**config.mk**
```make
export PLATFORM = ihp-sg13g2
export DESIGN_NAME = aes_key_sched
export DESIGN_NICKNAME = d
export VERILOG_FILES = /design/src/rtl/aes_key_sched.sv
export SDC_FILE = /design/constraint.sdc
export NUM_CORES = 1
export LEC_CHECK = 0
export BUFFER_PORTS_ARGS = -buffer_cell sg13g2_buf_2
export CORE_MARGIN = 25
export CORE_UTILIZATION = 50
export CTS_BUF_LIST = sg13g2_buf_2
export CTS_CLUSTER_DIAMETER = 120
export DETAILED_ROUTE_END_ITERATION = 7
export GPL_TIMING_DRIVEN = 1
export PLACE_DENSITY = 0.77
export SYNTH_ARGS = -nofsm -noshare
export SYNTH_HDL_FRONTEND = slang
export SYNTH_SLANG_ARGS = --single-unit
```
**constraint.sdc**
```tcl
create_clock -name clk -period 1.4 [get_ports clk]
set_clock_uncertainty 0.1 [all_clocks]
set_input_delay 0.07 -clock clk [delete_from_list [all_inputs] [get_ports clk]]
set_output_delay 0.07 -clock clk [all_outputs]
set_load 0.005 [all_outputs]
```
**src/rtl/aes_key_sched.sv**
```systemverilog
// AES-128 style round-key generator. The cipher key is loaded a byte at a time.
// Each round key is expanded in place in one 16-byte register, using an
// external S-box with configurable read latency. Every key is then streamed
// out byte-serially when the consumer asks for it.
module aes_key_sched #(
  parameter int NR        = 10,
  parameter int SBOX_LAT  = 1,
  parameter int EMIT_KEY0 = 0
) (
  input  logic       clk,
  input  logic       rst,
  input  logic [7:0] din,
  input  logic       enable_din,
  output logic [7:0] sbox_addr,
  output logic       enable_sbox,
  input  logic [7:0] sbox_in,
  input  logic       round_complete,
  output logic [7:0] dout,
  output logic       enable_out,
  output logic [3:0] round_idx,
  output logic       busy,
  output logic       done
);

  typedef enum logic [2:0] {
    S_LOAD, S_SUB_ISSUE, S_SUB_WAIT, S_EXPAND, S_HOLD, S_OUT
  } state_t;

  localparam logic [3:0] NR_L = 4'(NR);

  state_t              r_state, w_state_next;
  logic [3:0]          r_cnt;          // byte index / issue slot / column / out byte
  logic [1:0]          r_cap_cnt;      // which S-box result arrives next
  logic [SBOX_LAT-1:0] r_strobe_pipe;  // strobe delayed to line up with sbox_in
  logic [7:0]          r_key [16];     // row-major: byte i = row i/4, column i%4
  logic [7:0]          r_sw [4];       // SubWord(RotWord(column 3)), row 0 first
  logic [7:0]          r_rcon;
  logic [3:0]          r_round;
  logic                r_pending;
  logic                r_done;
  logic                w_capture;
  logic [1:0]          w_col;
  logic [7:0]          w_mix [4];
  logic [7:0]          w_col_new [4];

  assign w_col     = r_cnt[1:0];
  assign w_capture = r_strobe_pipe[SBOX_LAT-1];
  assign round_idx = r_round;
  assign done      = r_done;

  // Per-row mixing term: column 0 takes the substituted word (plus Rcon on
  // row 0); later columns take the column just rewritten on the previous cycle.
  genvar gi;
  generate
    for (gi = 0; gi < 4; gi++) begin : g_row
      localparam logic [7:0] RCON_MASK = (gi == 0) ? 8'hff : 8'h00;
      assign w_mix[gi] = (w_col == 2'd0) ? (r_sw[gi] ^ (r_rcon & RCON_MASK))
                                         : r_key[{2'(gi), w_col - 2'd1}];
      assign w_col_new[gi] = r_key[{2'(gi), w_col}] ^ w_mix[gi];
    end
  endgenerate

  // State register.
  always_ff @(posedge clk) begin
    if (rst) r_state <= S_LOAD;
    else     r_state <= w_state_next;
  end

  // Next-state decode and all strobes; outputs are zero outside their states.
  always_comb begin
    w_state_next = r_state;
    enable_sbox  = 1'b0;
    enable_out   = 1'b0;
    sbox_addr    = 8'h00;
    dout         = 8'h00;
    busy         = (r_state != S_LOAD);
    case (r_state)
      S_LOAD: begin
        if (enable_din && r_cnt == 4'd15)
          w_state_next = (EMIT_KEY0 != 0) ? S_HOLD : S_SUB_ISSUE;
      end
      S_SUB_ISSUE: begin
        enable_sbox = 1'b1;
        // Rotated column 3: bytes 7, 11, 15, 3.
        sbox_addr = r_key[{w_col + 2'd1, 2'd3}];
        if (w_col == 2'd3) w_state_next = S_SUB_WAIT;
      end
      S_SUB_WAIT: begin
        if (w_capture && r_cap_cnt == 2'd3) w_state_next = S_EXPAND;
      end
      S_EXPAND: begin
        if (w_col == 2'd3) w_state_next = S_HOLD;
      end
      S_HOLD: begin
        if (r_pending) w_state_next = S_OUT;
      end
      S_OUT: begin
        enable_out = 1'b1;
        dout       = r_key[r_cnt];
        if (r_cnt == 4'd15)
          w_state_next = (r_round < NR_L) ? S_SUB_ISSUE : S_LOAD;
      end
      default: w_state_next = S_LOAD;
    endcase
  end

  // Shared step counter: restarts on every state change.
  always_ff @(posedge clk) begin
    if (rst) begin
      r_cnt <= 4'd0;
    end else if (w_state_next != r_state) begin
      r_cnt <= 4'd0;
    end else if ((r_state == S_LOAD && enable_din) || r_state == S_SUB_ISSUE ||
                 r_state == S_EXPAND || r_state == S_OUT) begin
      r_cnt <= r_cnt + 4'd1;
    end
  end

  // Strobe delay line; its tail marks the cycle in which sbox_in is valid.
  always_ff @(posedge clk) begin
    if (rst) begin
      r_strobe_pipe <= '0;
      r_cap_cnt     <= 2'd0;
    end else begin
      for (int k = SBOX_LAT - 1; k > 0; k--) r_strobe_pipe[k] <= r_strobe_pipe[k-1];
      r_strobe_pipe[0] <= enable_sbox;
      if (w_capture) r_cap_cnt <= r_cap_cnt + 2'd1;
    end
  end

  // Key and S-box word storage (no reset: always reloaded before use).
  always_ff @(posedge clk) begin
    if (!rst) begin
      if (r_state == S_LOAD && enable_din) begin
        r_key[r_cnt] <= din;
      end else if (r_state == S_EXPAND) begin
        for (int k = 0; k < 4; k++) r_key[{2'(k), w_col}] <= w_col_new[k];
      end
      if (w_capture) r_sw[r_cap_cnt] <= sbox_in;
    end
  end

  // Round bookkeeping: Rcon, round index, request flag and the done pulse.
  always_ff @(posedge clk) begin
    if (rst) begin
      r_rcon    <= 8'h01;
      r_round   <= 4'd0;
      r_pending <= 1'b0;
      r_done    <= 1'b0;
    end else begin
      r_done <= 1'b0;
      if (r_state == S_HOLD && r_pending)
        r_pending <= 1'b0;
      else if (round_complete && r_state != S_LOAD)
        r_pending <= 1'b1;
      if (r_state == S_LOAD && w_state_next != S_LOAD)
        r_round <= (EMIT_KEY0 != 0) ? 4'd0 : 4'd1;
      if (r_state == S_EXPAND && w_col == 2'd3)
        r_rcon <= {r_rcon[6:0], 1'b0} ^ (r_rcon[7] ? 8'h1b : 8'h00);
      if (r_state == S_OUT && r_cnt == 4'd15) begin
        if (r_round < NR_L) begin
          r_round <= r_round + 4'd1;
        end else begin
          r_done    <= 1'b1;
          r_round   <= 4'd0;
          r_rcon    <= 8'h01;
          r_pending <= 1'b0;
        end
      end
    end
  end

endmodule

```
# [Yosys cells after proc, flatten, opt, wreduce, memory -nomap -nowiden]
# Memory sizes are Yosys's and may differ from the RTL's. A register that Yosys moved wholly into a read port is not among the register bits.
# Cells that the tools add are included.
[totals] ram_bits=160 reg_bits=24 wordCells=102 out_inout_bits=24 mem_count=2
[mem_list] name="r_key" words=16 word_bits=8 rd=10 rd_clocked_by_memory_dff=5 write_ports=4 line_no="35" rtl="logic [7:0] r_key [16];"
[mem_list] name="r_sw" words=4 word_bits=8 rd=4 rd_clocked_by_memory_dff=0 write_ports=1 line_no="36" rtl="logic [7:0] r_sw [4];"
[op_classes] addsub=5 order_cmp=1 n_eq_ne=9 reduce_logical=19 mux=51 bitwise=7
[op_table] cell="two-way mux 8 bit" count=10
[op_table] cell="two-way mux 4 bit" count=14
[op_table] cell="XOR 8 bit" count=5
[op_table] cell="two-way mux 1 bit" count=19
[op_table] cell="two-way mux 3 bit" count=6
[op_table] cell="case mux 3 bit (6 select lines)" count=1
[op_table] cell="adder 4 x 1 -> 4 bit, second input constant" count=2
[op_table] cell="logical AND 1 bit" count=8
[op_table] cell="OR reduction 8 bit" count=1
[op_table] cell="XOR 8 x 5 -> 8 bit" count=1
[op_table] cell="== test 3 x 2 -> 1 bit, second input constant" count=2
[op_table] cell="== test 3 bit, second input constant" count=2
[op_table] cell="nonzero test 3 bit" count=2
[op_table] cell="two-way mux 5 bit" count=1
[op_table] cell="adder 2 x 1 -> 2 bit, second input constant" count=2
[op_table] cell="== test 2 bit, second input constant" count=2
[op_table] cell="== test 4 bit, second input constant" count=1
[op_table] cell="< comparator 4 bit, second input constant" count=1
[op_table] cell="OR reduction 2 bit" count=2
[op_table] cell="== test 3 x 1 -> 1 bit, second input constant" count=1
[op_table] cell="logical NOT 3 bit" count=1
[op_table] cell="logical OR 1 bit" count=3
[op_table] cell="inequality test 3 bit" count=1
[op_table] cell="logical NOT 2 bit" count=1
[op_table] cell="3 further kinds" count=3

# [Logic depth before layout (Yosys ltp)]
# Gate-level depths: netlist of run 1.
[logic_depth] word_depth=8 ltp_mapped=8

# [Worst setup path after synthesis of run 1]
# OpenSTA, ideal clock, no wires.
[synth_timing] path_type="register to register" from="register r_cnt[1]" to="memory r_key[3][0]" period_less_slack_ns=1.295 path_stages_with_launch=8 arrival_time_ns=1.077 path_buffers=3 setup_time_ns=0.118 required_ns=1.182 setup_slack_ns=0.105 path_cell_list="dfrbpq_1 buf_4 buf_8 buf_1 mux4_1 xnor2_1 o21ai_1 mux2_1"
[synth_rtl] item="from (decl)" line_no="32" rtl="logic [3:0] r_cnt;"
[synth_rtl] item="from (signal assigned)" line_no="115" rtl="r_cnt <= r_cnt + 4'd1;"
[synth_rtl] item="to (decl)" line_no="35"

==> flow_summary.toml, run 1 <==
[outcome]
status = "finished with violations"
violations = "fanout limit, setup timing"

[clocking]
cts_buffers = 49
cts_tree = "done"
clock-sinks = 188
clk_pin_slew_ns = 0.08
clock_path_buffers = 3
root_buffer = "buf_2"
insertion_delay_ns = 0.48
htree_levels = 5

[power_and_ir_drop]
p_int_uw = 9420
clkPwrFrac_pct = 17.2
power_frac_seq_pct = 65.5
vdd_ir_drop_max_uv = 7110
p_leak_uw = 1.00
p_total_uw = 11900
combPwrFrac_pct = 17.2
p_switching_uw = 2440
power.density_nw_per_um2 = 469
p_sw_share_pct = 20.6

[critical_path]
critical_path.startpoint_type = "flip-flop"
worstPathMaxFanout = 7
slowest_delay_ns = 0.23
crit_family = "multiplexers"
r2r_slack_ns = -0.16
slowest_stage = "mux4_1"
crit_buf_inv = 4
crit_chain = "buf_8 > buf_16 > mux4_1 > buf_1 > mux4_1 > and2_1 > buf_2"
r2r_end = "r_key[1][0]$_DFFE_PP_"
end_kind = "output port"
crit_required_ns = 1.23
reg2reg_depth = 9
timing.rr.start = "r_state[2]$_SDFF_PP0_"
cp_data_arrival_time_ns = 1.56
crit_top_cell = "mux4_1"
path_class = "flip-flop to output port"

[min_path]
hold_path.class = "primary input to flip-flop"
worst_hold_path.endpoint = "round_idx[1]$_SDFFE_PP0P_"
hold_start = "rst"
hold_path_depth = 3

[synthesis]
synth_area_leaders = "dfrbpq_1 (48%), mux4_1 (16%), mux2_1 (9.6%), o21ai_1 (2.9%), nor2_1 (2.4%)"
synth.distinct_cells = 32
synth_compound_area_share_pct = 9.05
synth.avg_cell_area_um2 = 20.9
synth_xor_area_share_pct = 3.82
synthSimpleGateAreaFrac_pct = 8.94
synth_area_um2 = 19400
ys_ff_latch = 188
synthMuxAreaShare_pct = 25.3
ys_seq_area_share_pct = 47.6
synth_top_area_cell = "dfrbpq_1"
synth_top_cell_area_share_pct = 47.6
yosys_warnings = 1
synth_comb_area_leader = "multiplexers"
netlist_instances = 925

[timing]
final.setup.worst_slack_ns = -0.331
rsz0062_at_grt = "yes"
max_freq_ghz = 0.578
drv_fanout = 1
worst_pin_slew_ns = 0.255
min_period_over_period_pct = 124
finalSetupViolCount = 131
max_slew_margin_pct = 89.8
hold_violations = 0
drv_slew = 0
fin_crit_ns = 1.73

[flow_run]
drv_cap = 0

[floorplan]
ios = 44
dieWidth_um = 247
coreArea_um2 = 37800
initial_utilization_pct = 51.2
die_area_um2 = 60900
tapCellCount = 0
die_h_um = 247
rows = 51

[cells_and_area]
final_cell_mix = "tiehi (188), dfrbpq_1 (181), buf_2 (137)"
diodes = 0
fin_nets = 1433
final_area_um2 = 25300
fin_cells = 1415
area_delta_synth_final_pct = 30.7
final_common_cell = "tiehi"
drive_above_1_share_pct = 23.3
nFillCells = 1619

[grt]
grt_overflow = 0
grtUsageTotal_pct = 9.27
antenna_found_initial = 1
grt_pass1_vias = 8506
grt_pass1_wl_um = 64600
grt_max_degree = 17

[detailed_routing]
vias_per_cell = 6.49
first_pass_iters = 5
drt_iter0_markers = 787
num_vias = 9189
drt-wirelength-per-cell_um = 34.1
wirelength_um = 48200
route.detailed.drc = 0
drtAntennaViolNets = 0

[place]
gp_congestion = 0.499
dp_hpwl_um = 33500
place_ws_ns = -0.0762
post_dp_cell_area_um2 = 22100
numPortBuffers = 43
dp_cells = 1234
## cells in the mapped netlist
| cell | count |
|---|---|
| inv_1 | 51 |
| a221oi_1 | 18 |
| dfrbpq_1 | 188 |
| buf_1 | 41 |
| a21oi_2 | 8 |
| nor4_1 | 2 |
| nand2b_1 | 14 |
| nand3_1 | 2 |
| nand3b_1 | 3 |
| xnor2_1 | 30 |
| a21oi_1 | 28 |
| nor2_1 | 65 |
| nor3_1 | 9 |
| mux2_1 | 102 |
| a22oi_1 | 42 |
| mux4_1 | 80 |
| buf_8 | 3 |
| nor2_2 | 3 |
| tiehi | 1 |
| nand4_1 | 5 |
| or3_1 | 2 |
| and4_1 | 2 |
| buf_2 | 22 |
| buf_4 | 12 |
| or2_1 | 13 |
| xor2_1 | 21 |
| o21ai_1 | 62 |
| nor2b_1 | 7 |
| a21o_1 | 8 |
| and2_1 | 31 |
| nor2b_2 | 1 |
| nand2_1 | 49 |
## power by group through the flow
stage          sequential, µW  combinational (µW)  clock (µW)
2_1_floorplan            7780                1260           0
5_1_grt                  7780                2140        2230
6_report                 7770                2040        2040
4_1_cts                  7750                1750        1980
3_5_place_dp             7880                1660           0
3_3_place_gp             7870                1630           0
## repair_timing
item | CTS | global route
gates resized for setup | 24 | 199
setup endpoints to repair | 87 | 157
setup buffers | 23 | 88
pin swaps | 5 | 73
hold endpoints to repair | 151 | 1
hold buffers | 19 | 1
## logic make-up (layout without fill, tap and decap cells)
| family | Yosys count | in the layout |
|---|---|---|
| DFF | 188 | 188 |
| AOI/OAI and AO/OA | 166 | 166 |
| xor gates and xnor gates | 51 | 51 |
| muxes | 182 | 182 |
| other | 1 | 188 |
| buffers and inverters | 129 | 432 |
| and+or+nand+nor | 208 | 208 |
## state kept, by name (all words and copies together), names as in the netlist, named ones only
name and count:
r_key 128, r_sw 32, r_rcon 8, r_cnt 4, round_idx 4, r_state 3
r_cap_cnt 2, done 1, r_pending 1, r_strobe_pipe 1
## layer usage
metal | wire, µm | part of all wire (%) | vias up | GRT usage [%]
Metal1 | - | - | 4358 | -
Metal2 | 24900 | 52 | 4376 | 22.4
Metal3 | 20100 | 42 | 445 | 15.0
Metal4 | 3180 | 6.6 | 10 | 0.402
Metal5 | 43 | 0.089 | - | 0
## stage by stage
stage                     util [%]  hold slack (ns)  TNS, ns
after floorplan                  -           0.0992        0
after CTS                     61.3           0.0495    -4.37
after detailed placement      58.5            0.170   -0.468
after global routing          66.9          0.00520   -22.57
after global placement        58.5            0.165   -0.169
final                         66.9           0.0682   -12.32
## worst max-delay path by stage
stage,from,endpoint,slack [ns],depth (start not counted)
floorplan,r_cnt[1]$_SDFFE_PP0P_,r_key[3][0]$_DFFE_PP_,0.10,7
global placement,r_cnt[3]$_SDFFE_PP0P_,r_key[9][4]$_DFFE_PP_,-0.03,8
detailed placement,r_cnt[3]$_SDFFE_PP0P_,r_key[9][1]$_DFFE_PP_,-0.08,8
CTS,flip-flop,dout[5],-0.35,6
global route,flip-flop,dout[1],-0.46,7
finish,flip-flop,dout[1],-0.33,7
## tightest hold or removal path: stages
cell	delay, ns
dlygate4sd3_1	0.34
buf_2	0.12
a21oi_1	0.05
## area by class of cell
cell class              count  area, µm²  share of cell area [%]
inverters                  51        296                    1.17
clock inverters             4       21.8                  0.0860
clock buffers              49        445                    1.76
tie cells                 188       1360                    5.39
flip-flops and latches    188       9220                    36.4
repair buffers            328       4500                    17.8
multi-input cells         607       9460                    37.4
Power figures use the tool's default switching activity.
==> run 2: changes to the inputs <==
--- a/config.mk
+++ b/config.mk
@@ -13,6 +13,7 @@
 export DETAILED_ROUTE_END_ITERATION = 7
 export GPL_TIMING_DRIVEN = 1
 export PLACE_DENSITY = 0.77
+export RECOVER_POWER = 50
 export SYNTH_ARGS = -nofsm -noshare
 export SYNTH_HDL_FRONTEND = slang
 export SYNTH_SLANG_ARGS = --single-unit
==> run 2 against run 1 <==
Net effect:
- the run still ends with fanout limit, setup timing unresolved
- sequential power about the same
- flip-flop and latch count unchanged
- core utilization about the same
- largest cell class unchanged
- register-to-register slack about the same
- critical path depth unchanged
- combinational power about the same
- sequential share of layout area about the same
==> flow_summary.toml, run 2 (synthesized netlist as in run 1, its figures left out) <==
[floorplan]
initial_utilization_pct = 51.2
coreArea_um2 = 37800
ios = 44
dieWidth_um = 247
rows = 51
die_area_um2 = 60900
tapCellCount = 0
die_h_um = 247

[cells_and_area]
fin_nets = 1433
final_common_cell = "tiehi"
diodes = 0
final_cell_mix = "tiehi (188), dfrbpq_1 (181), buf_1 (133)"
largestRegisters = "r_key (128), r_sw (32), r_rcon (8)"
drive_above_1_share_pct = 22.7
top_register = "r_key"
area_delta_synth_final_pct = 30.6
largest_register_ff_count = 128

[timing]
worst_pin_slew_ns = 0.423
hold_violations = 0
drv_fanout = 1
drv_slew = 0
finalSetupViolCount = 139
rsz0062_at_grt = "yes"
fin_crit_ns = 1.72
max_freq_ghz = 0.581
min_period_over_period_pct = 123
final.setup.worst_slack_ns = -0.320
tns_ns = -12.19
holdWs_ns = 0.130
max_slew_margin_pct = 83.1

[power_and_ir_drop]
power.density_nw_per_um2 = 469
p_leak_uw = 1.00
vdd_ir_drop_max_uv = 7360

[detailed_routing]
drt-wirelength-per-cell_um = 33.9
drtAntennaViolNets = 0
vias_per_cell = 6.48
drt_iter0_markers = 727
first_pass_iters = 4
num_vias = 9172
route.detailed.drc = 0
wirelength_um = 48000

[clocking]
cts_tree = "done"
clock-sinks = 188
insertion_delay_ns = 0.47
root_buffer = "buf_2"
htree_levels = 5
clk_pin_slew_ns = 0.07
clock_path_buffers = 3
cts_buffers = 49

[critical_path]
worstPathMaxFanout = 7
cp_data_arrival_time_ns = 1.55
path_class = "flip-flop to output port"
end_kind = "output port"
crit_required_ns = 1.23
critical_path.startpoint_type = "flip-flop"

[grt]
grt_pass1_vias = 8506
grt_overflow = 0
grtUsageTotal_pct = 9.27
antenna_found_initial = 1
grt_max_degree = 17
grt_pass1_wl_um = 64600

[place]
gp_congestion = 0.499
numPortBuffers = 43
dp_hpwl_um = 33500

[outcome]
violations = "fanout limit, setup timing"
status = "finished with violations"

[flow_run]
drv_cap = 0

[min_path]
hold_path.class = "primary input to flip-flop"
[run 2: cell types whose count changed in the layout (fill, tap and decap cells not counted)]
cell,delta
buf_1,+9
buf_2,-9
[run 2: cell type report]
class | count | area, µm²
Clock inverter | 4 | 21.8
Clock buffer | 49 | 445
Inverter | 51 | 296
Sequential cell | 188 | 9220
Timing Repair Buffer | 328 | 4480
Fill cell | 1623 | 12600
Multi-Input combinational cell | 607 | 9460
Tie cell | 188 | 1360
[run 2: where the power goes]
group | switching (µW) | total, µW | internal, µW
logic | 865 | 2040 | 1180
registers | 238 | 7770 | 7530
clock network | 1330 | 2030 | 705
[run 2: worst paths after layout]
kind	end	from	slack (ns)	cells past startpoint
worst max-delay path	dout[1]	flip-flop	-0.32	7
worst min-delay path	round_idx[1]$_SDFFE_PP0P_	rst	0.13	3
worst max register to register	r_key[1][0]$_DFFE_PP_	r_state[2]$_SDFF_PP0_	-0.15	9
worst min register to register	r_key[14][5]$_DFFE_PP_	r_key[14][5]$_DFFE_PP_	0.21	2
[run 2: metrics by stage]
stage          worst slack, ns  area (µm²)  util (%)  instances  total power (µW)
2_1_floorplan            0.105       20700         -       1112              9050
6_report                -0.320       25300      66.8       1415             11800
5_1_grt                 -0.456       25300      66.8       1415             12200
3_5_place_dp           -0.0762       22100      58.5       1234              9540
4_1_cts                 -0.353       23200      61.3       1328             11500
3_3_place_gp           -0.0317       22100      58.5       1234              9500
[run 2: metal layers]
metal	GRT usage (%)	wire (µm)	share of wire (%)	vias to the layer above
Metal5	0	103	0.21	-
Metal3	15.0	19900	41	449
Metal1	-	-	-	4359
Metal4	0.402	3120	6.5	12
Metal2	22.4	24900	52	4352
[run 2: repair_timing]
item | in CTS | in global routing
setup buffers | 23 | 88
hold endpoints to repair | 151 | 1
hold buffers | 19 | 1
pin swaps | 5 | 73
setup endpoints to repair | 87 | 157
gates resized for setup | 24 | 199
[run 2: worst max-delay path, cell delays in order (launching register included)]
cell and delay (ns):
dfrbpq_1 0.21, buf_8 0.10, buf_16 0.09, mux4_1 0.23
buf_1 0.09, mux4_1 0.21, and2_1 0.08, buf_2 0.07
==> run 3: changes to the inputs <==
--- a/config.mk
+++ b/config.mk
@@ -7,12 +7,12 @@
 export LEC_CHECK = 0
 export BUFFER_PORTS_ARGS = -buffer_cell sg13g2_buf_2
 export CORE_MARGIN = 25
-export CORE_UTILIZATION = 50
+export CORE_UTILIZATION = 55
 export CTS_BUF_LIST = sg13g2_buf_2
 export CTS_CLUSTER_DIAMETER = 120
 export DETAILED_ROUTE_END_ITERATION = 7
 export GPL_TIMING_DRIVEN = 1
-export PLACE_DENSITY = 0.77
+export PLACE_DENSITY = 0.82
 export RECOVER_POWER = 50
 export SYNTH_ARGS = -nofsm -noshare
 export SYNTH_HDL_FRONTEND = slang
==> run 3 against run 2 <==
Net effect:
- the run still ends with fanout limit, setup timing unresolved
- cell count shrank 2.8%
- combinational power is 5% lower
- design area shrank 2.7%
- core utilization increased by 4.3 points
- clock power about the same
- non-clock buffer count is 40 lower
- via count fell by 1.1%
- critical path depth is 1 lower
- clock-buffer cell count unchanged
- worst hold slack got worse by 0.016 ns
- total power shrank 1.0%
- first-iteration DRC count increased by 7.7%
- largest cell class unchanged
==> flow_summary.toml, run 3 (synthesized netlist as in run 1, its figures left out) <==
[clocking]
htree_levels = 5
clock_path_buffers = 3
insertion_delay_ns = 0.46
clock-sinks = 188
cts_tree = "done"
root_buffer = "buf_2"
clk_pin_slew_ns = 0.08
cts_buffers = 49

[min_path]
hold_path_depth = 3
hold_start = "sbox_in[3]"
hold_path.class = "primary input to flip-flop"

[grt]
grt_pass1_vias = 8447
grt_overflow = 0
grt_max_degree = 17
grt_pass1_wl_um = 63900
grtUsageTotal_pct = 9.83
antenna_found_initial = 0

[floorplan]
tapCellCount = 0
ios = 44
dieWidth_um = 238
die_h_um = 238
coreArea_um2 = 34600
rows = 49
initial_utilization_pct = 56.0
die_area_um2 = 56500

[outcome]
violations = "fanout limit, setup timing"
status = "finished with violations"

[critical_path]
worstPathMaxFanout = 7
crit_required_ns = 1.23
crit_chain = "buf_16 > buf_16 > mux4_1 > mux4_1 > and2_1 > buf_2"
path_class = "flip-flop to output port"
end_kind = "output port"
critical_path.startpoint_type = "flip-flop"
endpoint = "dout[3]"
cp_data_arrival_time_ns = 1.54
reg2reg_depth = 9
crit_buf_inv = 3
r2r_end = "r_key[1][5]$_DFFE_PP_"
cp_num_cells = 6
timing.rr.start = "r_state[0]$_SDFF_PP0_"
slowest_stage = "mux4_1"
slowest_delay_ns = 0.27
crit_family = "multiplexers"
r2r_slack_ns = -0.21

[place]
dp_hpwl_um = 32500
numPortBuffers = 43
post_dp_cell_area_um2 = 21900
gp_congestion = 0.505
place_ws_ns = -0.112

[timing]
final.setup.worst_slack_ns = -0.314
rsz0062_at_grt = "yes"
max_freq_ghz = 0.583
hold_violations = 0
drv_slew = 0
drv_fanout = 1
max_slew_margin_pct = 81.2
finalSetupViolCount = 149
min_period_over_period_pct = 122
fin_crit_ns = 1.71
holdWs_ns = 0.114
worst_pin_slew_ns = 0.472

[detailed_routing]
num_vias = 9071
drt-wirelength-per-cell_um = 34.5
vias_per_cell = 6.60
drtAntennaViolNets = 0
route.detailed.drc = 0
wirelength_um = 47400
first_pass_iters = 5
drt_iter0_markers = 783

[cells_and_area]
fin_nets = 1393
area_delta_synth_final_pct = 27.1
fin_util_pct = 71.1
top_register = "r_key"
largestRegisters = "r_key (128), r_sw (32), r_rcon (8)"
drive_above_1_share_pct = 21.4
largest_register_ff_count = 128
final_cell_mix = "tiehi (188), dfrbpq_1 (181), buf_2 (126)"
diodes = 0
final_common_cell = "tiehi"
final_area_um2 = 24600

[power_and_ir_drop]
p_total_uw = 11700
p_leak_uw = 0.827
vdd_ir_drop_max_uv = 10500
power.density_nw_per_um2 = 477

[flow_run]
drv_cap = 0
==> run 3: how the worst min path moves through the flow <==
stage                                   endpoint  slack [ns]
after floorplan             r_sw[2][0]$_DFFE_PP_         0.1
after CTS                   r_sw[2][3]$_DFFE_PP_         0.1
after global placement    r_key[14][2]$_DFFE_PP_        0.18
after global routing        r_sw[2][3]$_DFFE_PP_        0.06
after detailed placement  r_key[14][6]$_DFFE_PP_        0.19
final                       r_sw[2][3]$_DFFE_PP_        0.11
==> run 3: what timing repair did <==
action,4_1_cts,5_1_grt
setup buffers,31,62
hold buffers,19,0
endpoints found under the hold margin,141,0
resized for setup,60,131
pin swaps,10,60
endpoints found under the setup margin,115,161
==> run 3: report_power, final <==
| part | internal [µW] | switching, µW |
|---|---|---|
| logic | 1100 | 840 |
| registers | 7530 | 230 |
| clock network | 705 | 1320 |
==> run 3: per-layer routing <==
metal | up-vias | global-route usage (%) | wire (µm)
Metal1 | 4273 | - | -
Metal2 | 4268 | 24.1 | 23700
Metal4 | 12 | 0.340 | 3900
Metal5 | - | 0 | 84
Metal3 | 518 | 15.7 | 19700
==> run 3: area by class of cell <==
cell class,count,area [µm²]
fillers,1410,9990
clock inverters,4,21.8
tie cells,188,1360
clock buffers,49,445
flip-flops and latches,188,9220
inverters,51,296
repair buffers,288,3900
multi-input cells,607,9350
==> run 3: through the flow <==
stage                     std cells  setup TNS, ns
after CTS                      1319          -4.14
after global placement         1217         -0.682
after floorplan                1112              0
final                          1375         -17.52
after detailed placement       1217          -1.67
after global routing           1375         -28.58
==> run 3: worst reg2reg max path: stages (launching register included) <==
cell and delay (ns):
dfrbpq_1 0.29, buf_2 0.13, nand3b_1 0.11, nand2b_2 0.16, buf_1 0.09, a221oi_1 0.14
buf_2 0.14, nand2_2 0.07, buf_8 0.11, mux2_1 0.15
